[src/rtl/irq_pkg.sv]
// Shared types, default widths and the vector address helper for the interrupt sequencer.
package irq_pkg;

    localparam int unsigned NUM_IRQ_DEF = 3;
    localparam int unsigned PC_W        = 32;
    localparam int unsigned DEPTH_W     = 2;

    localparam logic [PC_W-1:0] VECTOR_BASE_DEF   = 32'h0000_0100;
    localparam logic [PC_W-1:0] VECTOR_STRIDE_DEF = 32'h0000_0010;

    typedef enum logic [1:0] {
        RUN    = 2'd0,
        ENTER  = 2'd1,
        RETURN = 2'd2
    } state_t;

    // Entry address of interrupt level idx.
    function automatic logic [PC_W-1:0] vector_of(input int unsigned     idx,
                                                  input logic [PC_W-1:0] base,
                                                  input logic [PC_W-1:0] stride);
        return base + PC_W'(idx) * stride;
    endfunction

endpackage

[src/rtl/irq_priority_enc.sv]
// Highest-set-bit encoder: reports whether any bit is set and the index of the highest one.
module irq_priority_enc #(
    parameter int unsigned N     = 3,
    parameter int unsigned IDX_W = 2
) (
    input  logic [N-1:0]     bits,
    output logic             valid,
    output logic [IDX_W-1:0] idx
);

    // Later iterations override earlier ones, so the highest index wins.
    always_comb begin
        valid = 1'b0;
        idx   = '0;
        for (int i = 0; i < N; i++) begin
            if (bits[i]) begin
                valid = 1'b1;
                idx   = IDX_W'(i);
            end
        end
    end

endmodule

[src/rtl/interrupt_sequencer.sv]
// Nested prioritised interrupt entry/exit sequencer: latches requests, redirects the PC to
// level vectors and restores the preempted PC/level from an internal frame stack on eret.
module interrupt_sequencer
    import irq_pkg::*;
#(
    parameter int unsigned         NUM_IRQ       = NUM_IRQ_DEF,
    parameter int unsigned         PC_WIDTH      = PC_W,
    parameter logic [PC_WIDTH-1:0] VECTOR_BASE   = PC_WIDTH'(VECTOR_BASE_DEF),
    parameter logic [PC_WIDTH-1:0] VECTOR_STRIDE = PC_WIDTH'(VECTOR_STRIDE_DEF)
) (
    input  logic                clock,
    input  logic                resetN,
    input  logic [NUM_IRQ-1:0]  irqRequest,
    input  logic [NUM_IRQ-1:0]  irqMask,
    input  logic                globalEnable,
    input  logic                pipeStall,
    input  logic [PC_WIDTH-1:0] currentPc,
    input  logic                eret,
    output logic                redirect,
    output logic [PC_WIDTH-1:0] redirectPc,
    output logic [NUM_IRQ-1:0]  activeLevel,
    output logic [DEPTH_W-1:0]  nestDepth,
    output logic                interrupted,
    output logic                interruptReturned,
    output logic                eretError
);

    localparam int unsigned IDX_W   = (NUM_IRQ > 1) ? $clog2(NUM_IRQ) : 1;
    localparam int unsigned FRAME_W = PC_WIDTH + NUM_IRQ;

    state_t               state_q, state_d;
    logic [NUM_IRQ-1:0]   irq_prev_q;
    logic [NUM_IRQ-1:0]   pending_q, pending_d;
    logic [IDX_W-1:0]     win_idx_q, win_idx_d;
    logic [FRAME_W-1:0]   stack_q [NUM_IRQ];
    logic [DEPTH_W-1:0]   top_ptr;
    logic                 push;

    logic                 redirect_d, interrupted_d, returned_d, eret_error_d;
    logic [PC_WIDTH-1:0]  redirect_pc_d;
    logic [NUM_IRQ-1:0]   active_d;
    logic [DEPTH_W-1:0]   depth_d;

    logic [NUM_IRQ-1:0]   above, eligible;
    logic                 act_valid, elig_valid;
    logic [IDX_W-1:0]     act_idx, elig_idx;

    irq_priority_enc #(.N(NUM_IRQ), .IDX_W(IDX_W)) u_act_enc (
        .bits  (activeLevel),
        .valid (act_valid),
        .idx   (act_idx)
    );

    // Only levels strictly above the one in service may preempt it.
    always_comb begin
        above = '0;
        for (int i = 0; i < NUM_IRQ; i++) begin
            above[i] = !act_valid || (IDX_W'(i) > act_idx);
        end
    end

    assign eligible = pending_q & ~irqMask & above & {NUM_IRQ{globalEnable}};

    irq_priority_enc #(.N(NUM_IRQ), .IDX_W(IDX_W)) u_elig_enc (
        .bits  (eligible),
        .valid (elig_valid),
        .idx   (elig_idx)
    );

    assign top_ptr = nestDepth - DEPTH_W'(1);

    always_ff @(posedge clock or negedge resetN) begin
        if (!resetN) state_q <= RUN;
        else         state_q <= state_d;
    end

    // Next state, next outputs, pending bookkeeping and stack push/pop.
    always_comb begin
        state_d       = state_q;
        pending_d     = pending_q;
        win_idx_d     = win_idx_q;
        redirect_d    = 1'b0;
        redirect_pc_d = redirectPc;
        active_d      = activeLevel;
        depth_d       = nestDepth;
        interrupted_d = 1'b0;
        returned_d    = 1'b0;
        eret_error_d  = 1'b0;
        push          = 1'b0;

        case (state_q)
            RUN: begin
                if (eret) begin
                    if (nestDepth == '0) eret_error_d = 1'b1;
                    else                 state_d      = RETURN;
                end else if (elig_valid) begin
                    state_d   = ENTER;
                    win_idx_d = elig_idx;
                end
            end
            ENTER: begin
                if (!pipeStall) begin
                    push                 = 1'b1;
                    redirect_d           = 1'b1;
                    redirect_pc_d        = PC_WIDTH'(vector_of(int'(win_idx_q),
                                                               PC_W'(VECTOR_BASE),
                                                               PC_W'(VECTOR_STRIDE)));
                    active_d             = NUM_IRQ'(1) << win_idx_q;
                    depth_d              = nestDepth + DEPTH_W'(1);
                    interrupted_d        = 1'b1;
                    pending_d[win_idx_q] = 1'b0;
                    state_d              = RUN;
                end
            end
            RETURN: begin
                if (!pipeStall) begin
                    {redirect_pc_d, active_d} = stack_q[top_ptr];
                    redirect_d                = 1'b1;
                    depth_d                   = nestDepth - DEPTH_W'(1);
                    returned_d                = 1'b1;
                    state_d                   = RUN;
                end
            end
            default: state_d = RUN;
        endcase

        // A new rising edge beats a clear in the same cycle.
        pending_d = pending_d | (irqRequest & ~irq_prev_q);
    end

    always_ff @(posedge clock or negedge resetN) begin
        if (!resetN) begin
            irq_prev_q        <= '0;
            pending_q         <= '0;
            win_idx_q         <= '0;
            redirect          <= 1'b0;
            redirectPc        <= '0;
            activeLevel       <= '0;
            nestDepth         <= '0;
            interrupted       <= 1'b0;
            interruptReturned <= 1'b0;
            eretError         <= 1'b0;
        end else begin
            irq_prev_q        <= irqRequest;
            pending_q         <= pending_d;
            win_idx_q         <= win_idx_d;
            redirect          <= redirect_d;
            redirectPc        <= redirect_pc_d;
            activeLevel       <= active_d;
            nestDepth         <= depth_d;
            interrupted       <= interrupted_d;
            interruptReturned <= returned_d;
            eretError         <= eret_error_d;
        end
    end

    // Frame storage needs no reset: nestDepth alone marks which entries are live.
    always_ff @(posedge clock) begin
        if (push) stack_q[nestDepth] <= {currentPc, activeLevel};
    end

    a_no_overflow : assert property (@(posedge clock) disable iff (!resetN)
        !(state_q == ENTER && !pipeStall && nestDepth == DEPTH_W'(NUM_IRQ)));

endmodule
[config.mk]
export PLATFORM = asap7
export DESIGN_NAME = interrupt_sequencer
export DESIGN_NICKNAME = d
export VERILOG_FILES = /design/src/rtl/irq_pkg.sv /design/src/rtl/irq_priority_enc.sv /design/src/rtl/interrupt_sequencer.sv
export SDC_FILE = /design/constraint.sdc
export NUM_CORES = 1
export LEC_CHECK = 0
export BUFFER_PORTS_ARGS = -buffer_cell BUFx4_ASAP7_75t_R
export CORE_MARGIN = 0.5
export CORE_UTILIZATION = 40
export CORNER = BC
export DETAILED_ROUTE_END_ITERATION = 6
export SLEW_MARGIN = 20
export SYNTH_ARGS = -nofsm -noshare
export SYNTH_HDL_FRONTEND = slang
export SYNTH_SLANG_ARGS = --single-unit
[constraint.sdc]
# times in ps, capacitances in fF
create_clock -name clock -period 250 [get_ports clock]
set_input_delay 50 -clock clock [delete_from_list [all_inputs] [get_ports clock]]
set_output_delay 50 -clock clock [all_outputs]
set_load 2 [all_outputs]
==> impl_results.md <==
* # setup viols final at 0
* Worst Hold Slack at -5.24 ps
* Max_slew headroom at 52.2%
* Clk root buf: BUFx4
* TritonCTS clock tree: built
* Reg clk slew, reported paths at 12 ps
* Clock tree buffer depth at 2
* Clock sinks at 156
* Die ar. at 300 um^2
* Avg WL per Cell at 1.89 um
* Post-synth ARST share at 32.7%
* Crit start category: register
* # IOs at 84
* Delay-heaviest family, CP: buffers and inverters
* Nets at 928
* Iter 0 DRT Violations at 152
* Critical path endpoint category: output pin
* Cell Rows at 60
* CP bufs+invs at 2
* Failing checks: hold timing
* Antenna Cells at 0
* Yosys reg bits at 156
* Number of global-route vias before repair at 6216
* Max cap viols at 0
* Fin Clk Skew at 4.14 ps
* Routed via count at 6722
* Finished Layout Cells at 1018
* Critical-path cell list: INVx1, BUFx4
* Synthesized area at 106 um^2
* Core area at 263 um^2
* Final hold violation count at 12
* Minimum clock period at 238 ps
* CP max FO at 14
* Transition time of the tightest slew-check pin at 153 ps
* Die Width at 17.3 um
* Final HPWL DP at 1240 um
* Unrepaired setup endpoints after global routing: false
* Sequential cell area at 50.0 um^2
* Synth area leader: DFFHQNx1
* Post-Place Worst Slack at 39.8 ps
* GRT Util Overall at 8.10%
* Critical path class: reg -> out
* Residual DRC at 0
* Top-count cell post-synth: AO21x1
* Clock Latency Late Sink at 63 ps
* Final Total Pwr at 4.91 mW
* Critical Path Max Stage Delay at 52 ps
* Unique cell type count in the Yosys netlist at 35
* GP Congestion at 0.532
* Post-synth top cells: AO21x1, DFFHQNx1, NOR2x1, INVx1, NAND2x1
* Power per cell area at 40600 nW/um^2
* DIE HEIGHT at 17.3 um
* Mapped Cells at 769
* Multi-input logic area at 45.2 um^2
* Arrival @ worst endpoint at 188 ps
* TNS Setup at 0 ps
* Final setup margin at 11.8 ps
* Post-Syn Area per Cell at 0.138 um^2
* Cts bufs inserted at 17
* Fillers at 1400
* Post-route cell area at 121 um^2
* TritonRoute pass-1 iters at 3
* Top cell type's share of synthesized area at 28.8%
* Fin. max-slew vios at 0
* Vias per inst at 6.60
* Post-DP Area at 116 um^2
* Grt ovf at 0
* P&R area growth vs syn at 13.7%
* Worst Hold Class: in -> async
* First-pass GRT wire length at 3120 um
* Fmax at 4200 MHz
* Layout cell share with drive strength beyond 1 at 26.6%
* Total number of yosys warnings at 1
* Slowest cell on the critical path: DFFASRHQNx1
* Status: finished, violations left
* Buffers on Ports at 83
* DRT Wirelength at 1920 um
* H-tree depth at 4
* Critical path data required time at 200 ps
* Post-DRT Antenna Nets at 0
* Synth Flop Type: DFFHQNx1
* Largest net degree at the start of global routing at 55
* Placed cells at 984
* Synth top area cells: DFFHQNx1, DFFASRHQNx1, AO21x1
* Max VDD drop at 11900 uV
* Crit share post-route at 95.3%
* P_leak at 66.4 nW
* Initial core utilization at 40.4%
* Sequential-to-total area share from yosys stat at 47.0%
[state kept, by name, summed over array words and instances, names as in the netlist]
signal             count
eretError              1
irq_prev_q             3
pending_q              3
redirect               1
nestDepth              2
win_idx_q              2
interruptReturned      1
state_q                2
activeLevel            3
interrupted            1
stack_q              105
redirectPc            32
[cell usage in the layout (no fill, tap or decap), types with 4 or more instances in the layout]
| master | n |
|---|---|
| OA211x2 | 30 |
| OA21x2 | 43 |
| DFFASRHQNx1 | 51 |
| AO21x1 | 136 |
| OR3x1 | 7 |
| NAND2x1 | 73 |
| AND3x1 | 7 |
| AND2x2 | 10 |
| DFFHQNx1 | 105 |
| AO21x2 | 4 |
| BUFx4 | 84 |
| INVx3 | 4 |
| BUFx3 | 10 |
| AOI22x1 | 4 |
| INVx1 | 85 |
| NOR2x1 | 93 |
| TIEHIx1 | 51 |
| BUFx10 | 16 |
| BUFx6f | 8 |
| AO22x1 | 34 |
[what timing repair did]
action | 4_1_cts | 5_1_grt
setup buffers | 0 | 0
endpoints found under the hold margin | 3 | 0
setup endpoints to repair | 0 | 1
gates resized for setup | 0 | 0
hold buffers | 3 | 0
[per-stage QoR]
step / util [%] / hold WS (ps)
after floorplan: - / 33.1
after global placement: 43.9 / 39.0
after detailed placement: 43.9 / 39.4
after CTS: 46.0 / 1.70
after global routing: 45.9 / 0.0267
final: 45.9 / -5.24
[worst paths after layout]
| kind | slack, ps | depth (start not counted) | from | end |
|---|---|---|---|---|
| setup reg to reg | 30 | 5 | nestDepth[1] | stack_q[1][24] |
| hold / removal | -5 | 1 | resetN | redirectPc[18] |
| hold reg to reg | 39 | 1 | irq_prev_q[0] | pending_q[0] |
| setup / recovery | 12 | 2 | nestDepth[0] | nestDepth[0] |
| min in group clock | 4 | 2 | irqRequest[0] | irq_prev_q[0] |
| max in group asynchronous | 200 | 1 | resetN | redirectPc[6] |
[where the power goes]
| group | total [mW] | switching (mW) | internal, mW | leakage [nW] |
|---|---|---|---|---|
| registers | 1.88 | 0.280 | 1.60 | 20.5 |
| logic | 2.12 | 0.934 | 1.18 | 41.0 |
| clock network | 0.909 | 0.397 | 0.513 | 4.87 |
[logic make-up after synthesis]
family | Yosys count | share of synthesized area, %
other | 1 | 0.0411
xor gates and xnor gates | 4 | 0.603
buffers and inverters | 146 | 10.5
AOI/OAI and AO/OA | 260 | 25.0
DFF | 156 | 47.0
and+or+nand+nor | 202 | 16.9
[layer usage]
| layer | global-route usage, % | up-vias | routed length [um] |
|---|---|---|---|
| M7 | 0 | - | 0 |
| M6 | 0 | 0 | 0 |
| M5 | 2.45 | 0 | 54 |
| M4 | 2.06 | 67 | 101 |
| M3 | 15.7 | 251 | 921 |
| M2 | 19.6 | 3677 | 844 |
| M1 | - | 2727 | - |
[layout make-up]
type                            instances  share of cell area, %
Sequential cell                       156                   41.3
Multi-Input combinational cell        466                   37.4
Timing Repair Buffer                  104                   8.87
Clock buffer                           22                   3.63
Inverter                               89                   3.29
Tap cell                              120                   2.89
Tie cell                               51                   1.84
Clock inverter                         10                  0.771
Power figures use the tool's default switching activity.
